This run uses the IHP SG13G2 PDK with a modified .lib file. The gates' delay, capacitance and power values were changed, so the results differ from those of the original IHP SG13G2. The other PDK files (.lef, .gds, wire RC) are unchanged.

## src/rtl/spi_pkg.sv

```systemverilog
// Shared definitions for the SPI peripheral: FSM state encoding and default sizing.
package spi_pkg;

   typedef enum logic [1:0] {
      ST_IDLE  = 2'd0,
      ST_LOAD  = 2'd1,
      ST_SHIFT = 2'd2
   } spi_state_e;

   localparam int SPI_WIDTH_DEFAULT = 8;
   localparam int SPI_SYNC_MIN      = 2;

endpackage

```

## src/rtl/spi_sync.sv

```systemverilog
// N-stage flop synchronizer for one asynchronous input; reset level is a parameter.
module spi_sync #(
   parameter int   STAGES    = 2,
   parameter logic RESET_VAL = 1'b0
) (
   input  logic clk,
   input  logic reset,
   input  logic d,
   output logic q
);

   logic [STAGES-1:0] sync_q;
   logic [STAGES-1:0] sync_d;

   always_comb begin
      sync_d = {sync_q[STAGES-2:0], d};
   end

   always_ff @(posedge clk or negedge reset) begin
      if (!reset) begin
         sync_q <= {STAGES{RESET_VAL}};
      end else begin
         sync_q <= sync_d;
      end
   end

   assign q = sync_q[STAGES-1];

endmodule

```

## src/rtl/spi_peripheral.sv

```systemverilog
// Oversampling SPI responder (mode 0) with valid/ready TX/RX byte interfaces.
// Optional sticky overrun flag: define SPI_PERIPHERAL_OVERRUN_EN.
//
//  state    | meaning
//  ---------+-------------------------------------------------------------
//  ST_IDLE  | CS high, MISO low, counter and shifters cleared
//  ST_LOAD  | one cycle: take holding word (or zeros) and drive first bit
//  ST_SHIFT | sample MOSI on SCK rise, advance MISO on SCK fall
module spi_peripheral
   import spi_pkg::*;
#(
   parameter int WIDTH       = SPI_WIDTH_DEFAULT,
   parameter bit LSB_FIRST   = 1'b1,
   parameter int SYNC_STAGES = SPI_SYNC_MIN
) (
   input  logic             clk,
   input  logic             reset,
   input  logic             spiCsN,
   input  logic             spiClk,
   input  logic             spiIn,
   output logic             spiOut,
   input  logic [WIDTH-1:0] dataTx,
   input  logic             txValid,
   output logic             txReady,
   output logic [WIDTH-1:0] dataRx,
   output logic             rxValid,
   input  logic             rxReady,
   output logic             rxOverrun,
   input  logic             overrunClear
);

   localparam int SYNC_N    = (SYNC_STAGES < SPI_SYNC_MIN) ? SPI_SYNC_MIN : SYNC_STAGES;
   localparam int CNT_W     = (WIDTH > 1) ? $clog2(WIDTH) : 1;
   localparam int FIRST_BIT = LSB_FIRST ? 0 : WIDTH - 1;

   logic cs_s, sck_s, mosi_s;

   // CS synchronizer resets high so a reset release never looks like a frame start.
   spi_sync #(.STAGES(SYNC_N), .RESET_VAL(1'b1)) u_sync_cs (
      .clk(clk), .reset(reset), .d(spiCsN), .q(cs_s));
   spi_sync #(.STAGES(SYNC_N), .RESET_VAL(1'b0)) u_sync_sck (
      .clk(clk), .reset(reset), .d(spiClk), .q(sck_s));
   spi_sync #(.STAGES(SYNC_N), .RESET_VAL(1'b0)) u_sync_mosi (
      .clk(clk), .reset(reset), .d(spiIn), .q(mosi_s));

   spi_state_e       state_q, state_d;
   logic             sck_hist_q, sck_hist_d;
   logic             sck_rise_q, sck_rise_d;
   logic             sck_fall_q, sck_fall_d;
   logic [CNT_W-1:0] cnt_q, cnt_d;
   logic             last_q, last_d;
   logic [WIDTH-1:0] tx_sh_q, tx_sh_d;
   logic [WIDTH-1:0] rx_sh_q, rx_sh_d;
   logic [WIDTH-1:0] hold_q, hold_d;
   logic             tx_ready_q, tx_ready_d;
   logic             spi_out_q, spi_out_d;
   logic [WIDTH-1:0] data_rx_q, data_rx_d;
   logic             rx_valid_q, rx_valid_d;
   logic             rx_done;
   logic [WIDTH-1:0] tx_word, tx_next, rx_next;

   always_comb begin
      sck_hist_d = sck_s;
      sck_rise_d = sck_s & ~sck_hist_q;
      sck_fall_d = ~sck_s & sck_hist_q;
      state_d    = state_q;
      cnt_d      = cnt_q;
      last_d     = last_q;
      tx_sh_d    = tx_sh_q;
      rx_sh_d    = rx_sh_q;
      hold_d     = hold_q;
      tx_ready_d = tx_ready_q;
      spi_out_d  = spi_out_q;
      data_rx_d  = data_rx_q;
      rx_valid_d = rx_valid_q;
      rx_done    = 1'b0;
      tx_word    = hold_q;
      tx_next    = LSB_FIRST ? (tx_sh_q >> 1) : (tx_sh_q << 1);
      rx_next    = LSB_FIRST ? {mosi_s, rx_sh_q[WIDTH-1:1]} : {rx_sh_q[WIDTH-2:0], mosi_s};

      if ((state_q != ST_IDLE) && cs_s) begin
         state_d   = ST_IDLE;
         spi_out_d = 1'b0;
      end else begin
         case (state_q)
            ST_IDLE: begin
               spi_out_d = 1'b0;
               cnt_d     = '0;
               last_d    = 1'b0;
               tx_sh_d   = '0;
               rx_sh_d   = '0;
               if (!cs_s) state_d = ST_LOAD;
            end
            ST_LOAD: begin
               // An empty holding register sends zeros without flagging anything.
               if (tx_ready_q) tx_word = '0;
               tx_sh_d    = tx_word;
               spi_out_d  = tx_word[FIRST_BIT];
               tx_ready_d = 1'b1;
               cnt_d      = '0;
               last_d     = 1'b0;
               state_d    = ST_SHIFT;
            end
            ST_SHIFT: begin
               if (sck_rise_q) begin
                  rx_sh_d = rx_next;
                  if (cnt_q == CNT_W'(WIDTH - 1)) begin
                     rx_done   = 1'b1;
                     data_rx_d = rx_next;
                     cnt_d     = '0;
                     last_d    = 1'b1;
                  end else begin
                     cnt_d = cnt_q + CNT_W'(1);
                  end
               end
               if (sck_fall_q) begin
                  if (last_q) begin
                     state_d = ST_LOAD;
                  end else begin
                     tx_sh_d   = tx_next;
                     spi_out_d = tx_next[FIRST_BIT];
                  end
               end
            end
            default: state_d = ST_IDLE;
         endcase
      end

      if (txValid && tx_ready_q) begin
         hold_d     = dataTx;
         tx_ready_d = 1'b0;
      end

      if (rx_done) begin
         rx_valid_d = 1'b1;
      end else if (rx_valid_q && rxReady) begin
         rx_valid_d = 1'b0;
      end
   end

   always_ff @(posedge clk or negedge reset) begin
      if (!reset) begin
         state_q    <= ST_IDLE;
         sck_hist_q <= 1'b0;
         sck_rise_q <= 1'b0;
         sck_fall_q <= 1'b0;
         cnt_q      <= '0;
         last_q     <= 1'b0;
         tx_sh_q    <= '0;
         rx_sh_q    <= '0;
         hold_q     <= '0;
         tx_ready_q <= 1'b1;
         spi_out_q  <= 1'b0;
         data_rx_q  <= '0;
         rx_valid_q <= 1'b0;
      end else begin
         state_q    <= state_d;
         sck_hist_q <= sck_hist_d;
         sck_rise_q <= sck_rise_d;
         sck_fall_q <= sck_fall_d;
         cnt_q      <= cnt_d;
         last_q     <= last_d;
         tx_sh_q    <= tx_sh_d;
         rx_sh_q    <= rx_sh_d;
         hold_q     <= hold_d;
         tx_ready_q <= tx_ready_d;
         spi_out_q  <= spi_out_d;
         data_rx_q  <= data_rx_d;
         rx_valid_q <= rx_valid_d;
      end
   end

`ifdef SPI_PERIPHERAL_OVERRUN_EN
   logic overrun_q, overrun_d;

   // Overwrite of an unconsumed word; a same-cycle rxReady counts as consumed.
   always_comb begin
      overrun_d = overrun_q;
      if (overrunClear) overrun_d = 1'b0;
      if (rx_done && rx_valid_q && !rxReady) overrun_d = 1'b1;
   end

   always_ff @(posedge clk or negedge reset) begin
      if (!reset) begin
         overrun_q <= 1'b0;
      end else begin
         overrun_q <= overrun_d;
      end
   end

   assign rxOverrun = overrun_q;
`else
   logic unused_overrun_clear;
   assign unused_overrun_clear = overrunClear;
   assign rxOverrun            = 1'b0;
`endif

   assign spiOut  = spi_out_q;
   assign txReady = tx_ready_q;
   assign dataRx  = data_rx_q;
   assign rxValid = rx_valid_q;

endmodule
```

## config.mk

```make
export PLATFORM = ihp-sg13g2
export DESIGN_NAME = spi_peripheral
export DESIGN_NICKNAME = d
export VERILOG_FILES = /design/src/rtl/spi_pkg.sv /design/src/rtl/spi_sync.sv /design/src/rtl/spi_peripheral.sv
export SDC_FILE = /design/constraint.sdc
export NUM_CORES = 1
export LEC_CHECK = 0
export ABC_AREA = 0
export BUFFER_PORTS_ARGS = -buffer_cell sg13g2_buf_2
export CORE_UTILIZATION = 27
export CTS_BUF_LIST = sg13g2_buf_16
export CTS_CLUSTER_SIZE = 6
export DETAILED_ROUTE_END_ITERATION = 8
export LIB_FILES = /design/modified/sg13g2_stdcell_typ_1p20V_25C.lib
export PLACE_DENSITY_LB_ADDON = 0.12
export SYNTH_ARGS = -nofsm -noshare
export SYNTH_HDL_FRONTEND = slang
export SYNTH_HIERARCHICAL = 1
export SYNTH_SLANG_ARGS = --single-unit
export TNS_END_PERCENT = 100
```

## constraint.sdc

```tcl
create_clock -name clk -period 0.9 [get_ports clk]
set_input_delay 0.18 -clock clk [delete_from_list [all_inputs] [get_ports clk]]
set_output_delay 0.18 -clock clk [all_outputs]
set_load 0.05 [all_outputs]
```

## ihp-sg13g2_excerpts/config.mk

```make
# Some lines of ihp-sg13g2/config.mk
# A value set with ?= is a default, which the design's own settings replace.
export DONT_USE_CELLS += \
sg13g2_lgcp_1 \
sg13g2_sighold \
sg13g2_slgcp_1 \
sg13g2_dfrbp_2
export MIN_ROUTING_LAYER    ?= Metal2
export MAX_ROUTING_LAYER    ?= Metal5
```

## ihp-sg13g2_excerpts/tech.lef

```lef
# Some lines of ihp-sg13g2/lef/sg13g2_tech.lef
LAYER Metal2
  TYPE ROUTING ;
  DIRECTION VERTICAL ;
  PITCH 0.48 ;
  WIDTH 0.20 ;
END Metal2
LAYER Metal3
  TYPE ROUTING ;
  DIRECTION HORIZONTAL ;
  PITCH 0.42 ;
  WIDTH 0.20 ;
END Metal3
LAYER Metal4
  TYPE ROUTING ;
  DIRECTION VERTICAL ;
  PITCH 0.48 ;
  WIDTH 0.20 ;
END Metal4
LAYER Metal5
  TYPE ROUTING ;
  DIRECTION HORIZONTAL ;
  PITCH 0.42 ;
  WIDTH 0.20 ;
END Metal5
# Some lines of ihp-sg13g2/lef/sg13g2_stdcell.lef
SITE CoreSite
  CLASS CORE ;
  SIZE 0.48 BY 3.78 ;
END CoreSite
```

## ihp-sg13g2_excerpts/setRC.tcl

```tcl
# Some lines of ihp-sg13g2/setRC.tcl
# kohm/um and pF/um, for estimates until the routed wires are extracted.
set_layer_rc -layer Metal2 -resistance 2.53519E-03 -capacitance 1.69121E-04
set_layer_rc -layer Metal3 -resistance 1.54329E-03 -capacitance 1.82832E-04
set_layer_rc -layer Metal4 -resistance 6.31424E-04 -capacitance 1.66454E-04
set_layer_rc -layer Metal5 -resistance 6.84051E-04 -capacitance 8.57431E-05
set_wire_rc -signal -resistance 2.07259E-03 -capacitance 1.73072E-04
set_wire_rc -clock -resistance 2.48603E-03 -capacitance 1.44812E-04
```

## ihp-sg13g2_excerpts/modified/cells.lib

```liberty
/* modified .lib: these are not the original PDK's values */
/* Excerpt of the modified library that the flow read. Cells: for some kinds of gate, the type with
   the most instances after synthesis (run 1). It also covers part of the worst setup path after
   layout (run 1). Some of that path's arcs have their delay table, with only the index points near
   the path's slews and loads. Where several tables fit an arc's edges, the slowest sets its delay;
   tables that set no delay on this path are left out. The other tables are samples, cut to their
   first index points. Other cells, attributes and tables are omitted. */
/* /design/modified/sg13g2_stdcell_typ_1p20V_25C.lib (modified) */
library (sg13g2_stdcell_typ_1p20V_25C) {
  delay_model : table_lookup;
  capacitive_load_unit (1,pf);
  leakage_power_unit : "1pW";
  time_unit : "1ns";
  voltage_unit : "1V";
  input_threshold_pct_fall : 50;
  input_threshold_pct_rise : 50;
  nom_voltage : 1.2;
  output_threshold_pct_fall : 50;
  output_threshold_pct_rise : 50;
  slew_lower_threshold_pct_fall : 20;
  slew_lower_threshold_pct_rise : 20;
  slew_upper_threshold_pct_fall : 80;
  slew_upper_threshold_pct_rise : 80;
  power_lut_template (POWER_7x7ds1) {
    variable_1 : input_transition_time;
    variable_2 : total_output_net_capacitance;
  }
  lu_table_template (TIMING_DELAY_7x7ds1) {
    variable_1 : input_net_transition;
    variable_2 : total_output_net_capacitance;
  }
  power_lut_template (passive_POWER_7x1ds1) {
    variable_1 : input_transition_time;
  }
  cell (sg13g2_a22oi_1) {
    area : 10.8486;
    cell_leakage_power : 145.808;
    pin (Y) {
      direction : "output";
      function : "!((A1*A2)+(B1*B2))";
      max_capacitance : 0.3;
      timing () {
        related_pin : "A1";
        timing_sense : negative_unate;
        timing_type : combinational;
        cell_rise (TIMING_DELAY_7x7ds1) {
          index_1 ("0.0186, 0.0966");
          index_2 ("0.001, 0.0234, 0.039");
          values ( \
            "0.0724609, 0.248637, 0.369493", \
            "0.109918, 0.293267, 0.414623" \
          );
        }
      }
    }
    pin (A1) {
      direction : "input";
      capacitance : 0.00276221;
      rise_capacitance : 0.00274171;
      fall_capacitance : 0.00278272;
    }
    pin (A2) {
      direction : "input";
      capacitance : 0.00275516;
      rise_capacitance : 0.00280088;
      fall_capacitance : 0.00270945;
    }
    pin (B1) {
      direction : "input";
      capacitance : 0.0027037;
      rise_capacitance : 0.00282579;
      fall_capacitance : 0.00258162;
    }
    pin (B2) {
      direction : "input";
      capacitance : 0.0026837;
      rise_capacitance : 0.00274012;
      fall_capacitance : 0.00262728;
    }
  }
  cell (sg13g2_and2_1) {
    area : 9.072;
    cell_leakage_power : 96.327;
    pin (X) {
      direction : "output";
      function : "(A*B)";
      max_capacitance : 0.3;
      timing () {
        related_pin : "A";
        timing_sense : positive_unate;
        timing_type : combinational;
        cell_rise (TIMING_DELAY_7x7ds1) {
          index_1 ("0.0186, 0.0966");
          index_2 ("0.001, 0.0234");
          values ( \
            "0.0470712, 0.0959082", \
            "0.0699259, 0.119454" \
          );
        }
      }
    }
    pin (A) {
      direction : "input";
      capacitance : 0.00256799;
      rise_capacitance : 0.00256981;
      fall_capacitance : 0.00256615;
    }
    pin (B) {
      direction : "input";
      capacitance : 0.00256148;
      rise_capacitance : 0.00261539;
      fall_capacitance : 0.00250757;
    }
  }
  cell (sg13g2_buf_1) {
    area : 7.2576;
    cell_leakage_power : 105.904;
    pin (X) {
      direction : "output";
      function : "A";
      max_capacitance : 0.3;
    }
    pin (A) {
      direction : "input";
      capacitance : 0.00203705;
      rise_capacitance : 0.00206346;
      fall_capacitance : 0.00201065;
    }
  }
  cell (sg13g2_buf_2) {
    area : 9.072;
    pin (X) {
      direction : "output";
      function : "A";
      max_capacitance : 0.6;
      timing () {
        related_pin : "A";
        timing_sense : positive_unate;
        timing_type : combinational;
        cell_rise (TIMING_DELAY_7x7ds1) {
          index_1 ("0.0966, 0.174");
          index_2 ("0.001, 0.0468");
          values ( \
            "0.100054, 0.176254", \
            "0.125974, 0.203759" \
          );
        }
      }
    }
    pin (A) {
      direction : "input";
      capacitance : 0.00235733;
      rise_capacitance : 0.0023967;
      fall_capacitance : 0.00231797;
    }
  }
  cell (sg13g2_dfrbpq_1) {
    area : 48.9888;
    cell_leakage_power : 490.095;
    pin (Q) {
      direction : "output";
      function : "IQ";
      max_capacitance : 0.3;
      timing () {
        related_pin : "CLK";
        timing_sense : non_unate;
        timing_type : rising_edge;
        cell_rise (TIMING_DELAY_7x7ds1) {
          index_1 ("0.0186, 0.0966");
          index_2 ("0.001, 0.0234");
          values ( \
            "0.148496, 0.210478", \
            "0.184189, 0.246717" \
          );
        }
      }
    }
    pin (CLK) {
      direction : "input";
      capacitance : 0.00235423;
      rise_capacitance : 0.00252395;
      fall_capacitance : 0.00215622;
      internal_power () {
        rise_power (passive_POWER_7x1ds1) {
          index_1 ("0.0186, 0.0966");
          values ( \
            "0.0119305, 0.0115133" \
          );
        }
      }
    }
    pin (D) {
      direction : "input";
      capacitance : 0.00120668;
      rise_capacitance : 0.0011981;
      fall_capacitance : 0.00121526;
    }
    pin (RESET_B) {
      direction : "input";
      capacitance : 0.00432366;
      rise_capacitance : 0.0043321;
      fall_capacitance : 0.00431662;
    }
    ff (IQ,IQN) {
      clear : "RESET_B'";
      clocked_on : "CLK";
      next_state : "D";
    }
  }
  cell (sg13g2_inv_1) {
    area : 5.4432;
    cell_leakage_power : 54.8128;
    pin (Y) {
      direction : "output";
      function : "!(A)";
      max_capacitance : 0.3;
    }
    pin (A) {
      direction : "input";
      capacitance : 0.00263805;
      rise_capacitance : 0.00268566;
      fall_capacitance : 0.00259045;
    }
  }
  cell (sg13g2_inv_4) {
    area : 10.8864;
    pin (Y) {
      direction : "output";
      function : "!(A)";
      max_capacitance : 1.2;
      timing () {
        related_pin : "A";
        timing_sense : negative_unate;
        timing_type : combinational;
        cell_fall (TIMING_DELAY_7x7ds1) {
          index_1 ("0.0186, 0.0966");
          index_2 ("0.001, 0.0936, 0.156");
          values ( \
            "0.0149634, 0.0663452, 0.0983876", \
            "0.0294219, 0.108263, 0.143121" \
          );
        }
      }
    }
    pin (A) {
      direction : "input";
      capacitance : 0.0103234;
      rise_capacitance : 0.0105085;
      fall_capacitance : 0.0101382;
    }
  }
  cell (sg13g2_mux2_1) {
    area : 18.144;
    cell_leakage_power : 243.876;
    pin (X) {
      direction : "output";
      function : "(!S*A0)+(S*A1)";
      max_capacitance : 0.3;
      timing () {
        related_pin : "S";
        timing_sense : negative_unate;
        timing_type : combinational;
        when : "(A0 * !A1)";
        cell_fall (TIMING_DELAY_7x7ds1) {
          index_1 ("0.0186, 0.0966, 0.174");
          index_2 ("0.001, 0.0234");
          values ( \
            "0.146923, 0.216965", \
            "0.182312, 0.252277", \
            "0.204862, 0.274702" \
          );
        }
      }
      internal_power () {
        related_pin : "S";
        rise_power (POWER_7x7ds1) {
          index_1 ("0.0186, 0.0966, 0.174");
          index_2 ("0.001, 0.0234, 0.039");
          values ( \
            "0.00671681, 0.00699845, 0.0070188", \
            "0.00664922, 0.00691658, 0.0069598", \
            "0.00662613, 0.0068411, 0.00688668" \
          );
        }
      }
    }
    pin (A0) {
      direction : "input";
      capacitance : 0.00294738;
      rise_capacitance : 0.00299239;
      fall_capacitance : 0.00290236;
    }
    pin (A1) {
      direction : "input";
      capacitance : 0.00305769;
      rise_capacitance : 0.00310251;
      fall_capacitance : 0.00301286;
    }
    pin (S) {
      direction : "input";
      capacitance : 0.00535333;
      rise_capacitance : 0.00540239;
      fall_capacitance : 0.00530427;
    }
  }
  cell (sg13g2_nand2b_2) {
    area : 14.5152;
    pin (Y) {
      direction : "output";
      function : "!(!A_N*B)";
      max_capacitance : 0.6;
      timing () {
        related_pin : "A_N";
        timing_sense : positive_unate;
        timing_type : combinational;
        cell_fall (TIMING_DELAY_7x7ds1) {
          index_1 ("0.0186, 0.0966");
          index_2 ("0.001, 0.0468, 0.078");
          values ( \
            "0.08674, 0.19388, 0.262623", \
            "0.126059, 0.23343, 0.302262" \
          );
        }
      }
    }
    pin (A_N) {
      direction : "input";
      capacitance : 0.00182573;
      rise_capacitance : 0.00185263;
      fall_capacitance : 0.00179884;
    }
    pin (B) {
      direction : "input";
      capacitance : 0.004661;
      rise_capacitance : 0.00473796;
      fall_capacitance : 0.00458404;
    }
  }
  cell (sg13g2_nand3_1) {
    area : 9.072;
    cell_leakage_power : 74.9789;
    pin (Y) {
      direction : "output";
      function : "!(A*B*C)";
      max_capacitance : 0.3;
      internal_power () {
        related_pin : "C";
        rise_power (POWER_7x7ds1) {
          index_1 ("0.0186, 0.0966, 0.174");
          index_2 ("0.001, 0.0234");
          values ( \
            "0.00162986, 0.00163812", \
            "0.00148273, 0.00156418", \
            "0.00152423, 0.00152509" \
          );
        }
      }
    }
    pin (A) {
      direction : "input";
      capacitance : 0.00239021;
      rise_capacitance : 0.00242006;
      fall_capacitance : 0.00236035;
    }
    pin (B) {
      direction : "input";
      capacitance : 0.00249788;
      rise_capacitance : 0.00258538;
      fall_capacitance : 0.00241038;
    }
    pin (C) {
      direction : "input";
      capacitance : 0.00247271;
      rise_capacitance : 0.00257321;
      fall_capacitance : 0.00237221;
    }
  }
  cell (sg13g2_nor2b_1) {
    area : 9.072;
    cell_leakage_power : 151.099;
    pin (Y) {
      direction : "output";
      function : "!(A+!B_N)";
      max_capacitance : 0.3;
    }
    pin (A) {
      direction : "input";
      capacitance : 0.00219261;
      rise_capacitance : 0.00224803;
      fall_capacitance : 0.00213718;
    }
    pin (B_N) {
      direction : "input";
      capacitance : 0.00169945;
      rise_capacitance : 0.0017221;
      fall_capacitance : 0.0016768;
    }
  }
  cell (sg13g2_nor4_2) {
    area : 21.7728;
    pin (Y) {
      direction : "output";
      function : "!(A+B+C+D)";
      max_capacitance : 0.6;
      timing () {
        related_pin : "D";
        timing_sense : negative_unate;
        timing_type : combinational;
        cell_rise (TIMING_DELAY_7x7ds1) {
          index_1 ("0.0186, 0.0966");
          index_2 ("0.001, 0.0468");
          values ( \
            "0.0560393, 0.305923", \
            "0.0778835, 0.328978" \
          );
        }
      }
    }
    pin (A) {
      direction : "input";
      capacitance : 0.00431916;
      rise_capacitance : 0.00426926;
      fall_capacitance : 0.00436905;
    }
    pin (B) {
      direction : "input";
      capacitance : 0.00428787;
      rise_capacitance : 0.00427486;
      fall_capacitance : 0.00430088;
    }
    pin (C) {
      direction : "input";
      capacitance : 0.00425404;
      rise_capacitance : 0.00427511;
      fall_capacitance : 0.00423298;
    }
    pin (D) {
      direction : "input";
      capacitance : 0.00415048;
      rise_capacitance : 0.00428901;
      fall_capacitance : 0.00401194;
    }
  }
  cell (sg13g2_o21ai_1) {
    area : 9.072;
    cell_leakage_power : 126.64;
    pin (Y) {
      direction : "output";
      function : "!((A1+A2)*B1)";
      max_capacitance : 0.3;
      timing () {
        related_pin : "A1";
        timing_sense : negative_unate;
        timing_type : combinational;
        cell_rise (TIMING_DELAY_7x7ds1) {
          index_1 ("0.0186, 0.0966");
          index_2 ("0.001, 0.0234, 0.039");
          values ( \
            "0.0695152, 0.232572, 0.344223", \
            "0.0991622, 0.266273, 0.378219" \
          );
        }
      }
    }
    pin (A1) {
      direction : "input";
      capacitance : 0.00300068;
      rise_capacitance : 0.00308312;
      fall_capacitance : 0.00291824;
    }
    pin (A2) {
      direction : "input";
      capacitance : 0.00297313;
      rise_capacitance : 0.00313951;
      fall_capacitance : 0.00280676;
    }
    pin (B1) {
      direction : "input";
      capacitance : 0.00285657;
      rise_capacitance : 0.00293666;
      fall_capacitance : 0.00277648;
    }
  }
  cell (sg13g2_or3_1) {
    area : 12.7008;
    cell_leakage_power : 160.938;
    pin (X) {
      direction : "output";
      function : "(A+B+C)";
      max_capacitance : 0.3;
      timing () {
        related_pin : "A";
        timing_sense : positive_unate;
        timing_type : combinational;
        cell_rise (TIMING_DELAY_7x7ds1) {
          index_1 ("0.0186, 0.0966, 0.174");
          index_2 ("0.001, 0.0234, 0.039");
          values ( \
            "0.0826322, 0.169212, 0.225161", \
            "0.134966, 0.222051, 0.277948", \
            "0.170546, 0.259028, 0.314877" \
          );
        }
      }
    }
    pin (A) {
      direction : "input";
      capacitance : 0.0022051;
      rise_capacitance : 0.00221409;
      fall_capacitance : 0.00219611;
    }
    pin (B) {
      direction : "input";
      capacitance : 0.00214849;
      rise_capacitance : 0.00217972;
      fall_capacitance : 0.00211725;
    }
    pin (C) {
      direction : "input";
      capacitance : 0.00204262;
      rise_capacitance : 0.00212448;
      fall_capacitance : 0.00196076;
    }
  }
  cell (sg13g2_tielo) {
    area : 7.2576;
    cell_leakage_power : 52.0632;
    pin (L_LO) {
      direction : "output";
      function : "0";
    }
  }
}
```

The following results are with the modified .lib, not the original.
## Use of the excerpt's cells after synthesis (run 1)

Instances and area:

| cell | count | area (um^2) |
|---|---|---|
| dfrbpq_1 | 48 | 2351.5 |
| mux2_1 | 23 | 417.3 |
| nand3_1 | 16 | 145.2 |
| inv_1 | 15 | 81.6 |
| o21ai_1 | 9 | 81.6 |
| a22oi_1 | 5 | 54.2 |
| nor2b_1 | 5 | 45.4 |
| buf_1 | 5 | 36.3 |
| buf_2 | 4 | 36.3 |
| and2_1 | 2 | 18.1 |
| nor4_2 | 1 | 21.8 |
| or3_1 | 1 | 12.7 |
| tielo | 1 | 7.3 |
| other types (14) | 50 | 520.7 |
| total | 185 | 3830.0 |

## Slew, load and delay along the final worst setup path (run 1)

Loads are pin plus wire capacitance. Wire resistance can move a delay away from a plain table lookup.

| start of the path | value |
|---|---|
| path type | reg-to-reg |
| clock arrival at the launching flip-flop | 0.1686 ns |

Arcs:

| cell | timing arc | transitions | wire delay to the input (ns) | input transition (ns) | fanout | load capacitance (pF) | cell delay (ns) |
|---|---|---|---|---|---|---|---|
| dfrbpq_1 | CLK to Q | rise to rise | 0.0000 | 0.0235 | 1 | 0.0114 | 0.1793 |
| inv_4 | A to Y | rise to fall | 0.0001 | 0.0525 | 4 | 0.0271 | 0.0388 |
| nand2b_2 | A_N to Y | fall to fall | 0.0004 | 0.0292 | 2 | 0.0097 | 0.1124 |
| nor4_2 | D to Y | fall to rise | 0.0001 | 0.0468 | 3 | 0.0161 | 0.1464 |
| buf_2 | A to X | rise to rise | 0.0002 | 0.1736 | 4 | 0.0284 | 0.1722 |
| mux2_1 | S to X | rise to fall | 0.0004 | 0.0757 | 1 | 0.0028 | 0.1783 |

| end of the path | value |
|---|---|
| arrival time | 0.9973 ns |
| data required time | 0.9546 ns |
| slack | -0.0427 ns |

The following results are with the modified .lib, not the original.
==> impl_results.md, run 1 <==
* Crit Path Max Fanout at 4
* Via-per-instance ratio at 5.76
* Min Tclk post-route at 0.943 ns
* PortBufs at 25
* Worst setup path start: u_sync_cs/sync_q[1]$_DFF_PN1_
* Initial Util at 27.6%
* Critical path endpoint category: flop
* Pwr/cell area at 1310 nW/µm²
* DP Worst Slack at -0.0714 ns
* Most used DFF post-synth: dfrbpq_1
* Initial antenna violation count at 0
* Number of global-route vias before repair at 1592
* Clk sink count at 48
* Cell row count at 31
* Slew headroom at 93.1%
* Worst Clk Skew at 0.00242 ns
* List of most frequent post-synthesis cells: 48 x dfrbpq_1, 23 x mux2_1, 16 x nand3_1
* Violated checks: setup timing
* Crit path DAT at 1.00 ns
* Setup crit start kind: flop
* Max-cap violations at 0
* Worst-Skew Late Latency at 0.17 ns
* FILL cells at 890
* Slew Limit Fails at 0
* Number of routed nets with antenna violations at 0
* Tap cell count at 0
* Cell variety after synth at 27
* Worst-path clk slew at 0.02 ns
* Area growth, synth to finish at 26.7%
* Outcome: finished, violations left
* Final #Nets at 274
* Avg Cell Area, Syn at 20.7 µm²
* Leak at 540 nW
* WL/cell at 23.4 µm
* Most common cell in the netlist: dfrbpq_1
* RSZ-0062 raised after global routing: true
* Max-fanout violation count at 0
* Critical path required time at 0.95 ns
* Crit-path cells: inv_4 -> nand2b_2 -> nor4_2 -> buf_2 -> mux2_1
* Final worst slack at -0.0427 ns
* Number of synthesized register bits at 48
* Synth Warn # at 6
* Worst reg2reg endpoint: dataRx[0]$_DFFE_PN0P_
* Synth area leader: dfrbpq_1
* Number of diodes at 0
* Detailed-placement wirelength estimate at 4.40 mm
* Share of post-route cells with drive strength above 1 at 24.6%
* Count of final setup violators at 11
* CTS buffer count at 9
* FF-to-FF path depth at 5
* Worst slew pin tran at 0.174 ns
* Hold path depth at 1
* Largest stage delay, worst path at 0.18 ns
* Via count at 1474
* VDD IR-drop max at 15.5 mV
* DR DRC count at 0
* Min-delay src: spiIn
* Grt total ovfl at 0
* First-pass GRT wire length at 9.61 mm
* Top-area cell type share of the netlist area at 61.4%
* DRT Pass-1 Iters at 4
* Post-CTS Hold Fix Bufs at 0
* Overall power at 6.35 mW
* Pin count of the biggest net entering global routing at 9
* Total global-route track usage at 3.70%
* CTS max path bufs at 2
* FF-to-FF setup slack at -0.04 ns
* Number of DRC markers in iteration 0 at 93
* Syn Std Cell Area at 3830 µm²
* Worst R2R Start: u_sync_cs/sync_q[1]$_DFF_PN1_
* CTS H-tree lvls at 3
* Die area at 23700 µm²
* WL final at 6.00 mm
* Die width at 154 µm
* Hold Fails Final Rpt at 0
* Syn Nets at 201
* CP max-delay cell: dfrbpq_1
* Kind of critical path: flop to flop
* Crit share post-route at 105%
* CTS root buf: buf_16
* Ranking of synthesized cells by area: dfrbpq_1 61%, mux2_1 11%, nand3_1 3.8%
* Worst hold-check path type: input pin to flop
* CTS tree: built
* I/O pin cnt at 28
* CORE AREA at 13900 µm²
* DIE HEIGHT at 154 µm
* FMAX at 1060 MHz
* Cells after Synth at 185
* Final GP Congestion at 0.469
* Part of the Yosys area used for sequential elements at 61.4%
* Endpoint, Worst Hold: u_sync_mosi/sync_q[0]$_DFF_PN0_
==> how the worst max path moves through the flow <==
stage / endpoint / cells past startpoint / slack [ns]
2_1_floorplan: dataRx[0]$_DFFE_PN0P_ / 6 / 0.007
6_report: dataRx[0]$_DFFE_PN0P_ / 5 / -0.04
4_1_cts: dataRx[7]$_DFFE_PN0P_ / 5 / -0.04
3_5_place_dp: last_q$_DFFE_PN0P_ / 5 / -0.07
3_3_place_gp: last_q$_DFFE_PN0P_ / 5 / -0.07
5_1_grt: dataRx[0]$_DFFE_PN0P_ / 4 / -0.11
==> logic make-up (layout without fill, tap and decap cells) <==
family	Yosys count	count (layout)	share of synthesized area (%)
mux	23	23	10.9
simple gates	65	65	16.5
buf+inv	29	100	6.02
compound gates	19	19	4.97
flops	48	48	61.4
other cells	1	1	0.189
==> layout make-up <==
type	instances	area (µm²)	share of cell area (%)
multi-input cells	107	1250	25.8
flip-flops and latches	48	2350	48.5
repair buffers	74	731	15.1
tie cells	1	7.26	0.150
inverters	17	99.8	2.06
clock buffers	9	408	8.41
==> where the power goes <==
part / total (mW) / switching (mW) / internal [mW]
logic: 0.504 / 0.228 / 0.276
clock network: 2.27 / 0.559 / 1.71
registers: 3.57 / 0.0830 / 3.49
==> timing repair <==
action,4_1_cts,5_1_grt
setup endpoints to repair,25,28
pin swaps,1,7
setup buffers,2,6
resized for setup,4,11
gates cloned,0,0
==> registers in the layout, summed over array words and instances (netlist names) <==
signal and cells:
dataRx 8, hold_q 8, rx_sh_q 7, tx_sh_q 7, cnt_q 3, state_q 2, u_sync_cs/sync_q 2, u_sync_mosi/sync_q 2
u_sync_sck/sync_q 2, last_q 1, rxValid 1, sck_fall_q 1, sck_hist_q 1, sck_rise_q 1, spiOut 1, txReady 1
==> placed cells by master, fill, tap and decap left out, types with 2 or more instances in the layout <==
cell	n
a21oi_1	3
a22oi_1	5
and2_1	2
buf_1	27
buf_16	9
buf_2	37
buf_4	4
buf_8	6
dfrbpq_1	48
inv_1	15
mux2_1	23
nand2_1	10
nand2b_1	2
nand3_1	16
nand3b_1	9
nand4_1	9
nor2_1	5
nor2b_1	4
nor2b_2	2
o21ai_1	9
==> through the flow <==
| stage | TNS [ns] | instance area [µm²] | util [%] | cells | hold slack (ns) |
|---|---|---|---|---|---|
| 2_1_floorplan | 0 | 3830 | - | 185 | 0.173 |
| 3_3_place_gp | -0.731 | 4320 | 31.1 | 240 | 0.174 |
| 3_5_place_dp | -0.713 | 4320 | 31.1 | 240 | 0.174 |
| 4_1_cts | -0.333 | 4750 | 34.2 | 251 | 0.0848 |
| 5_1_grt | -1.17 | 4850 | 34.9 | 256 | 0.0805 |
| 6_report | -0.261 | 4850 | 34.9 | 256 | 0.101 |
==> critical path: cells and delay by family, from the launching register on <==
kind	cells	cell delay, ns
simple gates	2	0.26
buf+inv	2	0.21
flops	1	0.18
mux	1	0.18
==> metal layers <==
layer	routed length (µm)	up-vias	global-route usage (%)
Metal5	0	-	0
Metal3	2920	10	6.57
Metal2	3010	643	8.42
Metal1	-	821	-
Metal4	69	0	0
(Power assumes the default switching activity.)
==> inputs of run 2 (changes only) <==
- CELL_PAD_IN_SITES_DETAIL_PLACEMENT: default -> 0
- CELL_PAD_IN_SITES_GLOBAL_PLACEMENT: default -> 1
- CORE_ASPECT_RATIO: default -> 0.75
The following results are with the modified .lib, not the original.
==> run 2 against run 1 <==
  * The flow still finishes with violations (setup timing)
  * Clock power is essentially flat
  * Count of clock-buffer cells in the layout is the same
  * Cell count shrank 4.3%
  * Combinational power shrank 2%
==> impl_results.md, run 2 (same netlist as run 1, synthesis figures left out) <==
* Outcome: finished, violations left
* Violated checks: setup timing
* RSZ-0062 raised after global routing: true
* Final #Nets at 263 (-4.0%)
* Largest stage delay, worst path at 0.17 ns (about the same)
* Pwr/cell area at 1330 nW/µm² (+1.9%)
* Detailed-placement wirelength estimate at 4.58 mm (+4.2%)
* Die width at 173 µm (+12%)
* CORE AREA at 13400 µm² (-3.2%)
* Worst slew pin tran at 0.171 ns (-0.00234 ns)
* Critical path endpoint category: flop
* Hold Fails Final Rpt at 0 (unchanged)
* Max-cap violations at 0 (unchanged)
* CTS tree: built
* Die area at 23800 µm² (+0.36%)
* First-pass GRT wire length at 10.4 mm (+7.8%)
* Sequential Area at 2360 µm² (+0.23%)
* Crit path DAT at 0.97 ns (-0.03 ns)
* Via count at 1458 (-1.1%)
* Worst-path clk slew at 0.02 ns (about the same)
* Area growth, synth to finish at 24.4%
* CTS max path bufs at 2 (unchanged)
* Worst-Skew Late Latency at 0.17 ns (about the same)
* Initial Util at 28.5% (+0.92 points)
* Commonest non-fill, non-tap cell in the layout: dfrbpq_1
* I/O pin cnt at 28 (unchanged)
* Crit-path cells: inv_2 -> nand2b_1 -> nor4_2 -> buf_8 -> mux2_1
* Number of routed nets with antenna violations at 0 (unchanged)
* Placed cells at 231 (-3.8%)
* Cell row count at 26 (-16%)
* Total global-route track usage at 3.92% (+0.22 points)
* Number of DRC markers in iteration 0 at 33 (-65%)
* Critical path required time at 0.96 ns (about the same)
* DRT Pass-1 Iters at 4 (unchanged)
* Worst Clk Skew at 0.00179 ns (-0.000623 ns)
* Overall power at 6.35 mW (about the same)
* Number of global-route vias before repair at 1670 (+4.9%)
* Post-CTS Hold Fix Bufs at 0 (unchanged)
* CTS H-tree lvls at 3 (unchanged)
* Via-per-instance ratio at 5.95 (+3.4%)
* Crit share post-route at 102% (-3.1 points)
* Clk sink count at 48 (unchanged)
* DIE HEIGHT at 138 µm (-10%)
* Final GP Congestion at 0.457 (-2.7%)
* Crit Path Max Fanout at 7 (+3)
* Multi-input gate area at 1250 µm² (-0.15%)
* Initial antenna violation count at 0 (unchanged)
* Pin count of the biggest net entering global routing at 9 (unchanged)
* Grt total ovfl at 0 (unchanged)
* Leak at 521 nW (-3.5%)
* Leading cell types in the layout, fill and taps excluded: 45 x dfrbpq_1, 33 x buf_2, 23 x mux2_1, 20 x buf_1, 16 x nand3_1
* Worst hold-check path type: input pin to flop
* Post-route insts no fill at 245 (-4.3%)
* Tap cell count at 0 (unchanged)
* Final worst slack at -0.0149 ns (+0.0278 ns)
* CP max-delay cell: nor4_2
* VDD IR-drop max at 12.5 mV (-19%)
* Count of final setup violators at 8 (-3)
* Total negative slack at -0.0854 ns (+0.176 ns)
* Finished Core Util at 35.4% (+0.52 points)
* WL final at 6.14 mm (+2.4%)
* FMAX at 1090 MHz (+3.0%)
* FILL cells at 850 (-4.5%)
* Number of diodes at 0 (unchanged)
* Metal4 routed WL at 18 µm (-74%)
* Slew Limit Fails at 0 (unchanged)
* Setup crit start kind: flop
* Metal3 wire len at 3.06 mm (+4.7%)
* DR DRC count at 0 (unchanged)
* WL/cell at 25.1 µm (+6.9%)
* Share of post-route cells with drive strength above 1 at 25.3% (+0.70 points)
* Metal2 WL at 3.06 mm (+1.8%)
* Kind of critical path: flop to flop
* Min Tclk post-route at 0.915 ns (-0.0278 ns)
* CTS root buf: buf_16
* Slew headroom at 93.2% (+0.093 points)
* CTS buffer count at 9 (unchanged)
* PortBufs at 25 (unchanged)
* Max-fanout violation count at 0 (unchanged)
## run 2: changes by cell type in the layout (fill, tap and decap cells not counted), sizes merged
cell | before | now
buf | 83 | 72
## run 2: worst max-delay path: cells and delay by family, from the launching register on
family                 cells  cell delay, ns
buffers and inverters      2            0.19
DFF                        1            0.16
muxes                      1            0.17
and+or+nand+nor            2            0.28
## run 2: cell type report
class	instances	share of cell area [%]
Timing Repair Buffer	63	13.5
Clock buffer	9	8.57
Tie cell	1	0.152
Multi-Input combinational cell	107	26.3
Sequential cell	48	49.5
Inverter	17	2.02
## run 2: per-layer routing
layer	GRT usage (%)	vias to the layer above	part of all wire, %
Metal5	0	-	0
Metal4	0	0	0.29
Metal3	7.37	7	50
Metal2	8.36	653	50
Metal1	-	798	-
## run 2: through the flow
step / cell area [µm²] / hold slack (ns) / setup WS, ns
6_report: 4760 / 0.101 / -0.0149
5_1_grt: 4760 / 0.0775 / -0.0778
4_1_cts: 4700 / 0.0836 / -0.0236
3_5_place_dp: 4260 / 0.174 / -0.0307
3_3_place_gp: 4260 / 0.175 / -0.0267
2_1_floorplan: 3830 / 0.173 / 0.00675
## run 2: repair_timing
action,in CTS,in global routing
setup buffers,4,1
pin swaps,1,6
gates resized for setup,5,11
setup endpoints to repair,20,26
## run 2: report_power, final
part           internal (mW)  switching [mW]
clock network           1.71           0.558
logic                  0.266           0.229
registers               3.49          0.0905
total                   5.47           0.878
## run 2: path summary, 6_finish.rpt
check                                                start                               to  slack (ns)  depth (start not counted)
setup / recovery             u_sync_cs/sync_q[1]$_DFF_PN1_            dataRx[6]$_DFFE_PN0P_       -0.01                          5
hold / removal                                      spiClk   u_sync_sck/sync_q[0]$_DFF_PN0_        0.10                          1
setup reg to reg             u_sync_cs/sync_q[1]$_DFF_PN1_            dataRx[6]$_DFFE_PN0P_       -0.01                          5
hold reg to reg            u_sync_mosi/sync_q[0]$_DFF_PN0_  u_sync_mosi/sync_q[1]$_DFF_PN0_        0.18                          0
max in group asynchronous                            reset               spiOut$_DFFE_PN0P_        0.37                          3
min in group asynchronous                            reset  u_sync_mosi/sync_q[1]$_DFF_PN0_        0.26                          1
==> inputs of run 3 (changes only) <==
- CORE_UTILIZATION: 27 -> 42
The following results are with the modified .lib, not the original.
==> run 3 against run 2 <==
  * The flow still finishes with violations (setup timing)
  * Clock skew about the same
  * Sequential power barely moved
  * Critical path type unchanged
  * Critical path depth fell by 1
  * Via count decreased by 0.55%
  * Worst hold slack improved by 0.00076 ns
  * Worst setup slack lost 0.00059 ns
==> impl_results.md, run 3 (same netlist as run 1, synthesis figures left out) <==
* Initial Util at 43.9% (+15 points)
* Worst hold-check path type: input pin to flop
* DR DRC count at 0 (unchanged)
* Count of final setup violators at 11 (+3)
* Cell row count at 21 (-19%)
* CTS H-tree lvls at 3 (unchanged)
* Via-per-instance ratio at 5.87 (-1.4%)
* Worst slew pin tran at 0.198 ns (+0.0269 ns)
* Endpoint, Worst Hold: u_sync_sck/sync_q[0]$_DFF_PN0_
* Final #Nets at 265 (+0.76%)
* Worst R2R Start: cnt_q[1]$_DFFE_PN0P_
* Initial antenna violation count at 0 (unchanged)
* Number of diodes at 0 (unchanged)
* Die area at 17100 µm² (-28%)
* Die width at 145 µm (-16%)
* Max-cap violations at 0 (unchanged)
* Min Tclk post-route at 0.915 ns (+0.000593 ns)
* Critical path required time at 0.96 ns (about the same)
* Post-CTS Hold Fix Bufs at 0 (unchanged)
* Final GP Congestion at 0.472 (+3.5%)
* Grt total ovfl at 0 (unchanged)
* DP Worst Slack at -0.0395 ns (-0.00882 ns)
* WL final at 5.93 mm (-3.5%)
* VDD IR-drop max at 10.7 mV (-15%)
* Crit Path Max Fanout at 7 (unchanged)
* First-pass GRT wire length at 9.66 mm (-6.7%)
* Hold path depth at 1 (unchanged)
* Pin count of the biggest net entering global routing at 9 (unchanged)
* CORE AREA at 8730 µm² (-35%)
* Number of routed nets with antenna violations at 0 (unchanged)
* Slew headroom at 92.1% (-1.1 points)
* I/O pin cnt at 28 (unchanged)
* Outcome: finished, violations left
* Leading cell types in the layout, fill and taps excluded: 44 x dfrbpq_1, 32 x buf_2, 25 x buf_1, 23 x mux2_1, 16 x nand3_1
* Clk sink count at 48 (unchanged)
* Finished Core Util at 54.6% (+19 points)
* CTS root buf: buf_16
* Commonest non-fill, non-tap cell in the layout: dfrbpq_1
* Total global-route track usage at 5.19% (+1.3 points)
* Number of global-route vias before repair at 1560 (-6.6%)
* Pwr/cell area at 1330 nW/µm² (-0.16%)
* Crit share post-route at 102% (about the same)
* Worst-path clk slew at 0.02 ns (about the same)
* Overall power at 6.33 mW (-0.23%)
* Slew Limit Fails at 0 (unchanged)
* Final worst slack at -0.0155 ns (-0.000593 ns)
* Placed Area at 4250 µm² (-0.21%)
* Final non-filler cell area at 4760 µm² (about the same)
* Tap cell count at 0 (unchanged)
* Worst Clk Skew at 0.00184 ns (+0.0000438 ns)
* Crit path DAT at 0.97 ns (about the same)
* Share of post-route cells with drive strength above 1 at 23.9% (-1.4 points)
* DIE HEIGHT at 118 µm (-15%)
* Hold Fails Final Rpt at 0 (unchanged)
* Worst reg2reg endpoint: dataRx[1]$_DFFE_PN0P_
* Worst-Skew Late Latency at 0.17 ns (about the same)
* RSZ-0062 raised after global routing: true
* Kind of critical path: flop to flop
* Area growth, synth to finish at 24.3% (about the same)
* PortBufs at 25 (unchanged)
* Via count at 1450 (-0.55%)
* CTS max path bufs at 2 (unchanged)
* CTS tree: built
* Number of DRC markers in iteration 0 at 39 (+18%)
* WL/cell at 24.0 µm (-4.3%)
* Critical path endpoint category: flop
* FF-to-FF path depth at 4 (-1)
* CTS buffer count at 9 (unchanged)
* FF-to-FF setup slack at -0.02 ns (about the same)
* Detailed-placement wirelength estimate at 4.44 mm (-3.0%)
* Setup crit start kind: flop
* DRT Pass-1 Iters at 4 (unchanged)
* Violated checks: setup timing
* Leak at 259 nW (-50%)
* FMAX at 1090 MHz (about the same)
* Max-fanout violation count at 0 (unchanged)
* Min-delay src: spiClk
-- run 3: cell count changes in the layout (fill, tap and decap cells not counted) --
cell,previous run,this run
buf_1,20,25
nand2_1,10,11
nand2_2,1,0
buf_4,4,2
dfrbpq_1,45,44
dfrbpq_2,3,4
buf_2,33,32
-- run 3: timing repair --
action | in CTS | in global routing
endpoints found under the setup margin | 23 | 28
setup buffers | 0 | 5
pin swaps | 1 | 6
resized for setup | 3 | 13
-- run 3: how the worst max path moves through the flow --
stage | depth (start not counted) | endpoint | from | slack, ns
after detailed placement | 5 | spiOut$_DFFE_PN0P_ | state_q[0]$_DFFE_PN0P_ | -0.04
after floorplan | 6 | dataRx[0]$_DFFE_PN0P_ | u_sync_cs/sync_q[1]$_DFF_PN1_ | 0.007
after global placement | 5 | spiOut$_DFFE_PN0P_ | state_q[0]$_DFFE_PN0P_ | -0.02
final | 4 | dataRx[1]$_DFFE_PN0P_ | cnt_q[1]$_DFFE_PN0P_ | -0.02
after CTS | 5 | dataRx[1]$_DFFE_PN0P_ | u_sync_cs/sync_q[1]$_DFF_PN1_ | -0.03
after global routing | 4 | dataRx[5]$_DFFE_PN0P_ | cnt_q[2]$_DFFE_PN0P_ | -0.1
-- run 3: per-stage QoR --
step	std cells	hold WS, ns	TNS [ns]
after global placement	233	0.177	-0.253
after detailed placement	233	0.179	-0.327
after global routing	247	0.0862	-1.04
final	247	0.102	-0.105
after floorplan	185	0.173	0
after CTS	242	0.0867	-0.244
-- run 3: report_power, final --
part,internal (mW),switching (mW)
Sequential,3.49,0.0926
Combinational,0.267,0.230
Clock,1.71,0.540
-- run 3: per-layer routing --
metal	up-vias	global-route usage (%)	wire length, µm
Metal1	804	-	-
Metal2	631	12.7	3160
Metal3	15	8.60	2670
Metal4	0	0	92
Metal5	-	0	0
-- run 3: cell type report --
class	count	area [µm²]
sequential	48	2360
multi-input combinational	107	1250
tie	1	7.26
timing repair buffer	65	642
fill	465	3960
inverter	17	96.2
clock buffer	9	408
-- run 3: critical path, stage by stage, from the launching register on --
cell      delay (ns)
dfrbpq_2        0.17
nand3_1         0.11
nor4_2          0.20
buf_8           0.15
mux2_1          0.16
